**src/rtl/pipeline_hazard_ctrl.sv**
```systemverilog
// pipeline_hazard_ctrl: turns stall/flush/branch-hazard requests into pipeline enables, bubbles and PC redirects
module pipeline_hazard_ctrl #(
    parameter int STALL_CYCLES = 1,
    parameter int FLUSH_DEPTH  = 1,
    parameter int BR_TIMEOUT   = 8,
    parameter int CNT_W        = 16
) (
    input  logic             clk_i,
    input  logic             rstn_i,
    input  logic             stall_i,
    input  logic             flush_i,
    input  logic             ctrl_hazard_i,
    input  logic             br_resolved_i,
    input  logic             br_taken_i,
    output logic             pc_en_o,
    output logic             pc_redirect_o,
    output logic             if_id_en_o,
    output logic             if_id_flush_o,
    output logic             id_ex_flush_o,
    output logic             busy_o,
    output logic             hazard_err_o,
    output logic [CNT_W-1:0] stall_cnt_o,
    output logic [CNT_W-1:0] flush_cnt_o
);
    localparam int MAXC = STALL_CYCLES > FLUSH_DEPTH ? STALL_CYCLES : FLUSH_DEPTH;
    localparam int CW = $clog2(MAXC + 1);
    localparam int TW = $clog2(BR_TIMEOUT + 1);
    typedef enum logic [1:0] {RUN, FLUSH, STALL, BR_WAIT} stateT;
    stateT state, nextState;
    logic [CW-1:0] cnt, nextCnt;
    logic [TW-1:0] tmo, nextTmo;
    logic doFlush, doHold, drain, setErr;
    always_comb begin
        doFlush = 1'b0;
        doHold = 1'b0;
        drain = 1'b0;
        setErr = 1'b0;
        nextState = state;
        nextCnt = cnt;
        nextTmo = tmo;
        case (state)
            RUN: begin
                if (flush_i || (ctrl_hazard_i && br_resolved_i && br_taken_i)) doFlush = 1'b1;
                else if (ctrl_hazard_i && !br_resolved_i) begin
                    doHold = 1'b1;
                    nextState = BR_WAIT;
                    nextTmo = TW'(BR_TIMEOUT - 1);
                end else if (stall_i && !ctrl_hazard_i) begin
                    doHold = 1'b1;
                    nextState = STALL_CYCLES > 1 ? STALL : RUN;
                    nextCnt = CW'(STALL_CYCLES - 1);
                end
            end
            FLUSH: begin
                if (flush_i) doFlush = 1'b1;
                else begin
                    drain = 1'b1;
                    nextState = cnt == CW'(1) ? RUN : FLUSH;
                    nextCnt = cnt - 1'b1;
                end
            end
            STALL: begin
                if (flush_i) doFlush = 1'b1;
                else begin
                    doHold = 1'b1;
                    nextState = cnt == CW'(1) ? RUN : STALL;
                    nextCnt = cnt - 1'b1;
                end
            end
            default: begin
                if (flush_i || (br_resolved_i && br_taken_i)) doFlush = 1'b1;
                else if (br_resolved_i) nextState = RUN;
                else if (tmo == '0) begin
                    setErr = 1'b1;
                    nextState = RUN;
                end else begin
                    doHold = 1'b1;
                    nextTmo = tmo - 1'b1;
                end
            end
        endcase
        if (doFlush) begin
            nextState = FLUSH_DEPTH > 1 ? FLUSH : RUN;
            nextCnt = CW'(FLUSH_DEPTH - 1);
        end
    end
    assign pc_en_o       = rstn_i && !doHold;
    assign pc_redirect_o = rstn_i && doFlush;
    assign if_id_en_o    = rstn_i && !doHold && !doFlush && !drain;
    assign if_id_flush_o = !rstn_i || doFlush || drain;
    assign id_ex_flush_o = !rstn_i || doFlush || drain || doHold;
    assign busy_o        = state != RUN;
    always_ff @(posedge clk_i) begin
        if (!rstn_i) begin
            state <= RUN;
            cnt <= '0;
            tmo <= '0;
            hazard_err_o <= 1'b0;
            stall_cnt_o <= '0;
            flush_cnt_o <= '0;
        end else begin
            state <= nextState;
            cnt <= nextCnt;
            tmo <= nextTmo;
            if (setErr) hazard_err_o <= 1'b1;
            if (doHold && !(&stall_cnt_o)) stall_cnt_o <= stall_cnt_o + 1'b1;
            if (doFlush && !(&flush_cnt_o)) flush_cnt_o <= flush_cnt_o + 1'b1;
        end
    end
endmodule

```
**config.mk**
```make
export PLATFORM = asap7
export DESIGN_NAME = pipeline_hazard_ctrl
export DESIGN_NICKNAME = d
export VERILOG_FILES = /design/src/rtl/pipeline_hazard_ctrl.sv
export SDC_FILE = /design/constraint.sdc
export NUM_CORES = 1
export LEC_CHECK = 0
export ABC_CLOCK_PERIOD_IN_PS = 220
export BUFFER_PORTS_ARGS = -buffer_cell BUFx2_ASAP7_75t_R
export CORE_AREA = 1 1 8.8 9
export CORNER = BC
export DETAILED_ROUTE_END_ITERATION = 7
export DIE_AREA = 0 0 9.8 10
export PLACE_DENSITY = 0.79
export SYNTH_ARGS = -nofsm -noshare
export SYNTH_HDL_FRONTEND = slang
export SYNTH_SLANG_ARGS = --single-unit
```
**constraint.sdc**
```tcl
# times in ps, capacitances in fF
create_clock -name clk_i -period 220 [get_ports clk_i]
set_clock_uncertainty 5 [all_clocks]
set_input_delay 11 -clock clk_i [delete_from_list [all_inputs] [get_ports clk_i]]
set_output_delay 11 -clock clk_i [all_outputs]
set_load 2 [all_outputs]
```
After elaboration in Yosys (flattened, before gate mapping):

Index checks and enable logic that the tools add are counted.

* output and inout bits: 39
* flip-flop bits (word level): 40
* input bits: 7
* logic and storage cells: 102

* equality and inequality tests: 14
* bitwise logic cells: 2
* reductions and logical operators: 37
* $add $sub $neg: 4
* mux-type cells: 39

Operators by type and width (count)
* $add A16 B1 Y16 const B: 2
* $reduce_and A16 Y1: 2
* $mux W1: 20
* $mux W4: 5
* $mux W2: 9
* $ne A2 B2 Y1 const B: 7
* $reduce_and A6 Y1: 2
* $logic_and A1 B1 Y1: 11
* $logic_not A1 Y1: 8
* $pmux W4 S2: 1
* $ne A2 B1 Y1 const B: 3
* $pmux W2 S3: 1
* $logic_or A1 B1 Y1: 5
* $reduce_and A5 Y1: 1
* $reduce_bool A5 Y1: 1
* $logic_not A4 Y1: 1
* $ne A4 B1 Y1 const B: 1
* $pmux W1 S2: 2
* $reduce_bool A2 Y1: 2
* $reduce_or A2 Y1: 2
* $sub A4 B1 Y4 const B: 1
* $ne A3 B3 Y1 const B: 1
* $pmux W1 S3: 1
* $reduce_or A3 Y1: 1
* other kinds (5): 6

Longest topological paths before layout:

Gate-level depths: netlist of the first run.

* word-level depth: 10
* depth in mapped cells: 8
* gate-level depth less buffers: 7

Worst setup path after synthesis of the first run:

No wires, ideal clock.

* kind: register -> register
* start: register stall_cnt_o[7]
* end: register stall_cnt_o[8]
* path buffers: 1
* data arrival time: 192.9 ps
* setup slack: 6.9 ps
* clock period less this slack: 213.1 ps
* required time: 199.8 ps
* setup time: 15.2 ps
* cell stages (with the launch flop): 8
* cell sequence: DFFHQNx1 -> OR4x1 -> OR4x1 -> OR2x2 -> OAI21x1 -> BUFx6f -> OR4x1 -> AND3x2

* longest elaborated chain between the ends: 3
* elaborated cells on any way between the ends: 4
* those cells by class: add/sub (1); reduce/logical (3)

RTL lines
* start: declaration: RTL line 22 `output logic [CNT_W-1:0] stall_cnt_o,`
* start signal: assignment: RTL line 106 `if (doHold && !(&stall_cnt_o)) stall_cnt_o <= stall_cnt_o + 1'b1;`
* branches (longest 3 deep; another with $add A16 B1 Y16)

Several ways; the timed one is not identified.
A chain may end at the register's enable or synchronous reset.

Worst setup path after layout of the first run:

* start: register state[1]
* end: output port pc_en_o

* longest elaborated chain between the ends: 4
* elaborated cells on any way between the ends: 6
* those cells by class: eq/ne (2); mux (1); reduce/logical (3)

RTL lines
* start: declaration: RTL line 29 `stateT state, nextState;`
* start signal: assignment: RTL line 102 `state <= nextState;`
* $eq A2 B2 Y1 (tied with other cells): RTL line 41 `case (state)`
* $pmux W1 S3 (*): RTL line 41
* $logic_not A1 Y1 (*): RTL line 87 `assign pc_en_o = rstn_i && !doHold;`
* $logic_and A1 B1 Y1 (*): RTL line 87
* end: declaration: RTL line 15 `output logic pc_en_o,`

Every way passes the cells marked *; elsewhere a longest branch is shown, timed or not.

==> reports/qor.json, run 1 <==
{
  "async_reset_ff_share_pct": 0,
  "die-height_um": 10,
  "synthesis.area_um2": 32.4,
  "setup.reg_to_reg.worst_slack_ps": -2,
  "cp_data_arrival_time_ps": 208,
  "slowest_library_cell_on_the_worst_path": "DFFHQNx2",
  "die_x_um": 9.80,
  "setup_slack_at_placement_ps": -1.06,
  "grt_pass1_wl_um": 1050,
  "post-route-util_pct": 68.2,
  "via_density": 6.33,
  "detailed_place_hpwl_um": 481,
  "maximum_clock_rate_mhz": 4460,
  "dp.cells": 397,
  "vdd.ir_drop.worst_v": 0.00396,
  "number_of_max_slew_violations_in_the_final_report": 0,
  "critical_path_maximum_fanout": 8,
  "routedWlPerCell_um": 1.53,
  "worst_pin_slew_ps": 62.0,
  "firstDrtPassIters": 3,
  "proportion_of_layout_cells_with_a_drive_suffix_above_1_pct": 44.8,
  "gp_congestion": 0.538,
  "clock_tree_root_driver_cell": "BUFx2",
  "grt_max_degree": 36,
  "grt_setup_unrepaired": "true",
  "timing.critical_path.max_delay_family": "simple AND/OR/NAND/NOR gates",
  "sequential_cell_area_fraction_in_the_yosys_report_pct": 36.0,
  "bufs_and_invs_on_worst_path": 1,
  "placement_rows": 29,
  "hold_viol": 0,
  "cts_num_sinks": 40,
  "nNetsFinal": 363,
  "drc_errors": 0,
  "grt_use_total_pct": 8.15,
  "die-area_um2": 98.0,
  "worst-endpoint-required_ps": 204,
  "timing.max_cap.violations": 0,
  "power_density_over_the_cells_nw_per_um2": 13300,
  "final-instance-count-excl-fill": 415,
  "floorplan.io_pins": 46,
  "num_vias": 2626,
  "grt.overflow.total": 0,
  "setup-violations-final": 6,
  "cp_cell_sequence": "OR4x1 > OR2x2 > NAND2x2 > NOR2x2 > AND2x2 > BUFx3",
  "period_minus_slack_ps": 224,
  "failed_checks": "negative setup slack",
  "num-fill-cells": 341,
  "cts_buffers": 5,
  "synth_ff_type": "DFFHQNx1",
  "timing.critical_path.to_type": "primary output",
  "starting_density_pct": 53.6,
  "ys.warnings.count": 1,
  "slowest_delay_ps": 59,
  "htree_num_levels": 2,
  "core_area_um2": 60.5,
  "clock_tree_from_tritoncts": "built",
  "leakagePower_nw": 29.7,
  "totalWireLength_um": 634,
  "status": "finished with violations",
  "area_growth_syn_to_layout_pct": 27.2,
  "critical_path_class": "flop to primary output",
  "final_ant_viol_nets": 0,
  "clock_path_buffers": 2,
  "period_share_pct": 102,
  "initialDrtViolationCount": 58,
  "clock_latency_ps": 39,
  "clk_pin_slew_worst_paths_ps": 27,
  "number_of_global_route_vias_before_repair": 2541,
  "syn-num-nets": 277,
  "hold_slack_ps": 3.31,
  "totalPowerFinal_mw": 0.550,
  "worst_slack_ps": -4.15,
  "syn-mean-instance-area_um2": 0.120,
  "startpoint_type": "flop",
  "hold_path_class": "input pin to flop",
  "antenna_cells": 0,
  "io_buffer_count": 45,
  "slew_headroom_pct": 80.6,
  "ys_types": 33,
  "cell_count_after_synthesis": 270,
  "postSynthRegisterBits": 40
}
==> state kept, by name (all words and copies together) (netlist names) <==
name	flops
flush_cnt_o	16
stall_cnt_o	16
tmo	4
state	2
cnt	1
hazard_err_o	1
==> per-stage QoR <==
stage               area, um^2  TNS (ps)
detailed placement        39.5     -1.27
floorplan                 32.4         0
global placement          39.5         0
CTS                       40.8     -8.59
global route              41.2     -39.7
finish                    41.2     -12.7
==> cells in the mapped netlist, types with 2 or more instances <==
library cell / count / area (um^2)
NOR2x1: 8 / 0.700
OR2x2: 11 / 0.962
BUFx2: 5 / 0.365
NOR2x2: 2 / 0.292
BUFx6f: 4 / 0.583
OAI21x1: 11 / 1.28
AO21x1: 9 / 0.787
OR3x4: 4 / 0.525
AND2x2: 9 / 0.787
AND3x1: 21 / 1.84
OA211x2: 12 / 1.40
XNOR2x2: 5 / 0.802
INVx1: 51 / 2.23
OR5x1: 4 / 0.467
OR3x1: 15 / 1.31
OA21x2: 12 / 1.22
AOI21x1: 6 / 0.700
NAND2x1: 14 / 1.22
OR4x1: 13 / 1.33
AND3x2: 2 / 0.204
DFFHQNx1: 40 / 11.7
==> cell families after synthesis <==
family	Yosys count	share of synthesized area, %
AOI/OAI and AO/OA	56	19.8
xor gates and xnor gates	5	2.47
buffers and inverters	61	9.98
DFF	40	36.0
and+or+nand+nor	108	31.8
==> worst min-delay path, cell delays in order <==
cell and delay (ps):
BUFx2 14, OR4x1 14, OA21x2 15, NOR2x1 6
==> what timing repair did <==
item                                    in CTS  in global routing
endpoints found under the setup margin       4                 13
pin swaps                                    6                  0
hold buffers                                 1                  1
setup buffers                                5                  3
resized for setup                            3                  4
cloned                                       0                  0
endpoints found under the hold margin        5                  1
==> where the power goes <==
part	switching, mW	internal, mW
Sequential	0.00445	0.281
Clock	0.0933	0.0700
Combinational	0.0527	0.0492
==> routing by layer <==
layer | global-route usage [%] | routed length [um] | up-vias
M3 | 18.0 | 338 | 128
M2 | 15.6 | 221 | 1387
M4 | 2.75 | 50 | 29
M5 | 3.02 | 23 | 0
M7 | 0 | 0 | -
M6 | 0 | 0 | 0
M1 | - | - | 1082
==> path summary, 6_finish.rpt <==
| kind | depth (start not counted) | end | startpoint |
|---|---|---|---|
| worst max-delay path | 6 | pc_en_o | state[1] |
| worst min-delay path | 4 | hazard_err_o | br_resolved_i |
| worst max register to register | 8 | stall_cnt_o[7] | state[1] |
| worst min register to register | 1 | stall_cnt_o[15] | stall_cnt_o[15] |
==> cells in the final DEF (no fill, tap or decap), drive strengths merged <==
cell / instances
OR3: 19
AOI21: 6
AND3: 23
OAI21: 11
OA211: 12
AOI211: 1
AND4: 2
BUF: 95
AO32: 1
OA21: 12
AO31: 1
OAI22: 1
AOI221: 1
AND2: 10
OR5: 4
XNOR2: 5
NOR2: 10
INV: 53
OR4: 13
DFFHQN: 40
OR2: 11
NOR3: 1
NAND2: 15
AO221: 1
AO21: 9
==> cell type report <==
class / count / area (um^2) / area share (%)
Clock buffer: 7 / 0.671 / 1.63
Timing Repair Buffer: 88 / 7.29 / 17.7
Clock inverter: 1 / 0.0729 / 0.177
Multi-Input combinational cell: 169 / 17.5 / 42.5
Inverter: 52 / 2.29 / 5.55
Sequential cell: 40 / 11.7 / 28.4
Tap cell: 58 / 1.69 / 4.10
Note: power is estimated with default switching activity, not from simulation.
==> run 2, diff against run 1 <==
==> config.mk (replaced) <==
export PLATFORM = asap7
export DESIGN_NAME = pipeline_hazard_ctrl
export DESIGN_NICKNAME = d
export VERILOG_FILES = /design/src/rtl/pipeline_hazard_ctrl.sv
export SDC_FILE = /design/constraint.sdc
export NUM_CORES = 1
export LEC_CHECK = 0
export ABC_CLOCK_PERIOD_IN_PS = 190
export BUFFER_PORTS_ARGS = -buffer_cell BUFx2_ASAP7_75t_R
export CORE_AREA = 1 1 9.1 9.3
export CORNER = BC
export DETAILED_ROUTE_END_ITERATION = 7
export DIE_AREA = 0 0 10.1 10.3
export PLACE_DENSITY = 0.77
export SYNTH_ARGS = -nofsm -noshare
export SYNTH_HDL_FRONTEND = slang
export SYNTH_SLANG_ARGS = --single-unit
==> constraint.sdc (replaced) <==
# times in ps, capacitances in fF
create_clock -name clk_i -period 190 [get_ports clk_i]
set_clock_uncertainty 5 [all_clocks]
set_input_delay 9.5 -clock clk_i [delete_from_list [all_inputs] [get_ports clk_i]]
set_output_delay 9.5 -clock clk_i [all_outputs]
set_load 2 [all_outputs]
==> run 2 against run 1 <==
Against the previous run: the run still ends with negative setup slack unresolved; register-to-register slack worse by 29 ps; non-clock buffer count is 35 higher; global-route usage is 0.054 points lower; via count is 5.3% higher; first-iteration DRC count is 59% lower; clock power is 59% higher; setup slack worse by 28 ps; wire length is 8.0% higher; final cell count is 8.9% higher; flip-flop and latch count stayed put; sequential power is 15% higher; combinational power is 47% higher; critical endpoint unchanged; highest routed layer unchanged.
==> reports/qor.json, run 2 (synthesis gave the netlist of run 1 again) <==
{
  "status": "finished with violations",
  "failed_checks": "negative setup slack",
  "clock_path_buffers": 2,
  "post-route-util_pct": 70.1,
  "critical_path_class": "flop to primary output",
  "firstDrtPassIters": 3,
  "grt_use_total_pct": 8.09,
  "starting_density_pct": 49.8,
  "clock_latency_ps": 40,
  "cp_data_arrival_time_ps": 208,
  "critical_path_maximum_fanout": 7,
  "nNetsFinal": 398,
  "proportion_of_layout_cells_with_a_drive_suffix_above_1_pct": 51.0,
  "gp_congestion": 0.542,
  "die_x_um": 10.1,
  "final_ant_viol_nets": 0,
  "period_share_pct": 117,
  "grt.overflow.total": 0,
  "num_vias": 2765,
  "m3_usage_pct": 17.2,
  "internal-power_mw": 0.553,
  "netSwitchingPower_mw": 0.185,
  "grt_setup_unrepaired": "true",
  "slowest_delay_ps": 41,
  "m2_usage_pct": 16.6,
  "pwr-share-seq_pct": 44.5,
  "worst_slack_ps": -32.2,
  "grt_pass1_wl_um": 1120,
  "period_minus_slack_ps": 222,
  "drc_errors": 0,
  "slowest_library_cell_on_the_worst_path": "DFFHQNx1",
  "timing.critical_path.to_type": "primary output",
  "antenna_cells": 0,
  "comb_power_share_pct": 20.4,
  "largestRegisters": "flush_cnt_o x16, stall_cnt_o x16, tmo x4",
  "layout_commonest_cell": "BUFx3",
  "clk_pin_slew_worst_paths_ps": 30,
  "grt_max_degree": 36,
  "leakagePower_nw": 35.6,
  "area_growth_syn_to_layout_pct": 40.9,
  "floorplan.io_pins": 46,
  "io_buffer_count": 45,
  "cpMostUsedCell": "BUFx6f",
  "switching_share_pct": 25.1,
  "grt.busiest_layer": "M3",
  "hold_viol": 0,
  "htree_num_levels": 2,
  "totalWireLength_um": 685,
  "die-height_um": 10.3,
  "worst_pin_slew_ps": 65.7,
  "placement_rows": 30,
  "cts_buffers": 5,
  "power_density_over_the_cells_nw_per_um2": 16100,
  "initialDrtViolationCount": 24,
  "worst-endpoint-required_ps": 176,
  "detailed_place.area_um2": 42.1,
  "slew_headroom_pct": 79.5,
  "setup.reg_to_reg.worst_slack_ps": -31,
  "clk_pwr_share_pct": 35.1,
  "number_of_global_route_vias_before_repair": 2696,
  "startpoint_type": "flop",
  "maximum_clock_rate_mhz": 4500,
  "timing.setup.tns_ps": -761,
  "dp.cells": 425,
  "core_area_um2": 65.2,
  "cts_num_sinks": 40,
  "grt.m4_usage_pct": 2.67,
  "timing.max_cap.violations": 0,
  "number_of_max_slew_violations_in_the_final_report": 0,
  "clock_tree_root_driver_cell": "BUFx2",
  "clock_tree_from_tritoncts": "built",
  "hold_path_class": "input pin to flop",
  "detailed_place_hpwl_um": 510,
  "via_density": 6.12,
  "layout_common_cells": "BUFx3 (65), INVx1 (50), BUFx2 (49), DFFHQNx1 (39), AND3x1 (20)",
  "vdd.ir_drop.worst_v": 0.00538,
  "setup-violations-final": 41,
  "final-instance-count-excl-fill": 452,
  "routedWlPerCell_um": 1.52,
  "die-area_um2": 104,
  "postLayoutCellArea_um2": 45.7,
  "cp_cell_sequence": "BUFx6f > OR4x1 > OR2x2 > NAND2x2 > NOR2x2 > BUFx3 > AND2x4 > BUFx6f"
}
-- run 2: path summary, 6_finish.rpt --
path                                     start         endpoint  cells past startpoint
worst max-delay path                  state[1]          pc_en_o                      8
worst min-delay path                    rstn_i  stall_cnt_o[15]                      5
worst max register to register        state[1]   stall_cnt_o[2]                     10
worst min register to register  flush_cnt_o[4]   flush_cnt_o[4]                      2
-- run 2: area by class of cell --
type,instances,area [um^2]
clock buffer,8,1.11
sequential,40,11.7
multi-input combinational,169,17.8
tap,60,1.75
timing repair buffer,123,11.0
fill,359,19.5
inverter,52,2.30
-- run 2: timing repair --
action / in CTS / in global routing
endpoints found under the hold margin: 4 / 0
gates resized for setup: 19 / 7
hold buffers: 2 / 0
pin swaps: 30 / 21
setup endpoints to repair: 26 / 42
setup buffers: 13 / 7
-- run 2: critical path: cells and delay by family, from the launching register on --
kind	cells	cell delay [ps]
AND/OR/NAND/NOR	5	82
flip-flops	1	41
buffers and inverters	3	44
-- run 2: metal layers --
metal / vias to the layer above / wire, um
M7: - / 0
M6: 0 / 0
M5: 0 / 26
M4: 28 / 49
M3: 118 / 348
M2: 1467 / 260
M1: 1152 / -
-- run 2: per-stage QoR --
step                      hold WS (ps)  power, mW  setup WS (ps)
after floorplan                   25.5      0.427          -22.3
after global placement            40.1      0.460          -23.8
after detailed placement          40.9      0.461          -26.2
after CTS                         6.72      0.731          -36.6
after global routing              6.99      0.753          -39.4
final                             7.38      0.738          -32.2
-- run 2: power groups by stage --
stage	logic, mW	clock network, mW	registers, mW
5_1_grt	0.155	0.269	0.329
3_5_place_dp	0.120	0	0.341
2_1_floorplan	0.0829	0	0.344
4_1_cts	0.142	0.260	0.329
6_report	0.150	0.259	0.329
3_3_place_gp	0.119	0	0.341
==> run 3, diff against run 2 <==
--- a/config.mk
+++ b/config.mk
@@ -12,6 +12,7 @@
 export DETAILED_ROUTE_END_ITERATION = 7
 export DIE_AREA = 0 0 10.1 10.3
 export PLACE_DENSITY = 0.77
+export RECOVER_POWER = 100
 export SYNTH_ARGS = -nofsm -noshare
 export SYNTH_HDL_FRONTEND = slang
 export SYNTH_SLANG_ARGS = --single-unit
==> run 3 against run 2 <==
Against the previous run: the run still ends with negative setup slack unresolved; die area unchanged; flip-flop and latch count unchanged; non-clock buffer count unchanged; critical endpoint unchanged.
==> reports/qor.json, run 3 (synthesis gave the netlist of run 1 again) <==
{
  "comb_power_share_pct": 20.2,
  "clock_path_buffers": 2,
  "status": "finished with violations",
  "gp_congestion": 0.542,
  "grt_pass1_wl_um": 1120,
  "area_growth_syn_to_layout_pct": 39.5,
  "clk_pin_slew_worst_paths_ps": 30,
  "pwr-share-seq_pct": 44.6,
  "number_of_max_slew_violations_in_the_final_report": 0,
  "drc_errors": 0,
  "timing.max_cap.violations": 0,
  "cts_buffers": 5,
  "hold_path_class": "input pin to flop",
  "detailed_place.area_um2": 42.1,
  "number_of_global_route_vias_before_repair": 2696,
  "htree_num_levels": 2,
  "critical_path_maximum_fanout": 7,
  "vdd.ir_drop.worst_v": 0.00536,
  "clock_tree_from_tritoncts": "built",
  "timing.setup.tns_ps": -764,
  "nNetsFinal": 398,
  "leakagePower_nw": 34.0,
  "layout_commonest_cell": "BUFx2",
  "period_share_pct": 117,
  "io_buffer_count": 45,
  "setup_slack_at_placement_ps": -26.2,
  "clock_tree_root_driver_cell": "BUFx2",
  "clk_pwr_share_pct": 35.2,
  "grt_setup_unrepaired": "true",
  "cts_num_sinks": 40,
  "grt_use_total_pct": 8.09,
  "power_density_over_the_cells_nw_per_um2": 16300,
  "final_ant_viol_nets": 0,
  "floorplan.io_pins": 46,
  "proportion_of_layout_cells_with_a_drive_suffix_above_1_pct": 50.8,
  "via_density": 6.16,
  "antenna_cells": 0,
  "setup-violations-final": 41,
  "hold_viol": 0,
  "core_area_um2": 65.2,
  "die-area_um2": 104,
  "slew_headroom_pct": 79.4,
  "postLayoutCellArea_um2": 45.2,
  "critical_path_class": "flop to primary output",
  "firstDrtPassIters": 3,
  "routedWlPerCell_um": 1.51,
  "maximum_clock_rate_mhz": 4500,
  "failed_checks": "negative setup slack",
  "switching_share_pct": 25.1,
  "totalWireLength_um": 681,
  "cp_data_arrival_time_ps": 208,
  "final-instance-count-excl-fill": 452,
  "netSwitchingPower_mw": 0.185,
  "period_minus_slack_ps": 222,
  "clock_latency_ps": 40,
  "layout_common_cells": "BUFx2 (79), INVx1 (50), DFFHQNx1 (39), BUFx3 (35), AND3x1 (20)",
  "grt_max_degree": 36,
  "initialDrtViolationCount": 24,
  "worst_slack_ps": -32.2,
  "timing.critical_path.to_type": "primary output",
  "die_x_um": 10.1,
  "detailed_place_hpwl_um": 510,
  "startpoint_type": "flop",
  "worst_pin_slew_ps": 66.0,
  "die-height_um": 10.3,
  "starting_density_pct": 49.8,
  "worst-endpoint-required_ps": 176,
  "internal-power_mw": 0.551,
  "dp.cells": 425,
  "largestRegisters": "flush_cnt_o x16, stall_cnt_o x16, tmo x4",
  "grt.overflow.total": 0,
  "placement_rows": 30,
  "num_vias": 2786
}
-- run 3: cell types whose count changed in the layout (fill, tap and decap cells not counted) --
cell / delta
AO21x1: +1
AO21x2: -1
BUFx2: +30
BUFx3: -30
-- run 3: worst paths after layout --
| check | from | to | slack, ps | depth (start not counted) |
|---|---|---|---|---|
| worst max-delay path | state[1] | pc_en_o | -32 | 8 |
| worst min-delay path | rstn_i | stall_cnt_o[15] | 7 | 5 |
| worst max register to register | state[1] | stall_cnt_o[3] | -31 | 10 |
| worst min register to register | flush_cnt_o[4] | flush_cnt_o[4] | 44 | 2 |
-- run 3: worst max-delay path, stage by stage, from the launching register on --
cell	delay (ps)
DFFHQNx1	41
BUFx6f	17
OR4x1	27
OR2x2	21
NAND2x2	12
NOR2x2	10
BUFx3	15
AND2x4	12
BUFx6f	12
-- run 3: metrics by stage --
step / total power [mW] / hold WS, ps / util, %
floorplan: 0.427 / 25.5 / -
global placement: 0.460 / 40.1 / 64.5
detailed placement: 0.461 / 40.9 / 64.5
CTS: 0.731 / 6.72 / 69.3
global route: 0.751 / 6.99 / 69.4
finish: 0.737 / 6.90 / 69.4
-- run 3: what timing repair did --
action                     CTS  global route
gates resized for setup     19             7
pin swaps                   30            21
hold buffers                 2             0
setup buffers               13             7
hold endpoints to repair     4             0
setup endpoints to repair   26            42
-- run 3: power groups by stage --
| stage | Sequential, mW | Clock [mW] | Combinational, mW |
|---|---|---|---|
| finish | 0.328 | 0.259 | 0.149 |
| global route | 0.329 | 0.269 | 0.154 |
| CTS | 0.329 | 0.260 | 0.142 |
| detailed placement | 0.341 | 0 | 0.120 |
| global placement | 0.341 | 0 | 0.119 |
| floorplan | 0.344 | 0 | 0.0829 |
-- run 3: area by class of cell --
class / count / area [um^2]
fillers: 377 / 19.9
clock buffers: 8 / 1.11
inverters: 52 / 2.30
flip-flops and latches: 40 / 11.7
multi-input cells: 169 / 17.8
well taps: 60 / 1.75
repair buffers: 123 / 10.6
-- run 3: per-layer routing --
layer	routed length (um)	vias up	track usage [%]
M1	-	1152	-
M7	0	-	0
M6	0	0	0
M5	26	0	2.62
M3	347	132	17.2
M2	255	1474	16.6
M4	51	28	2.67
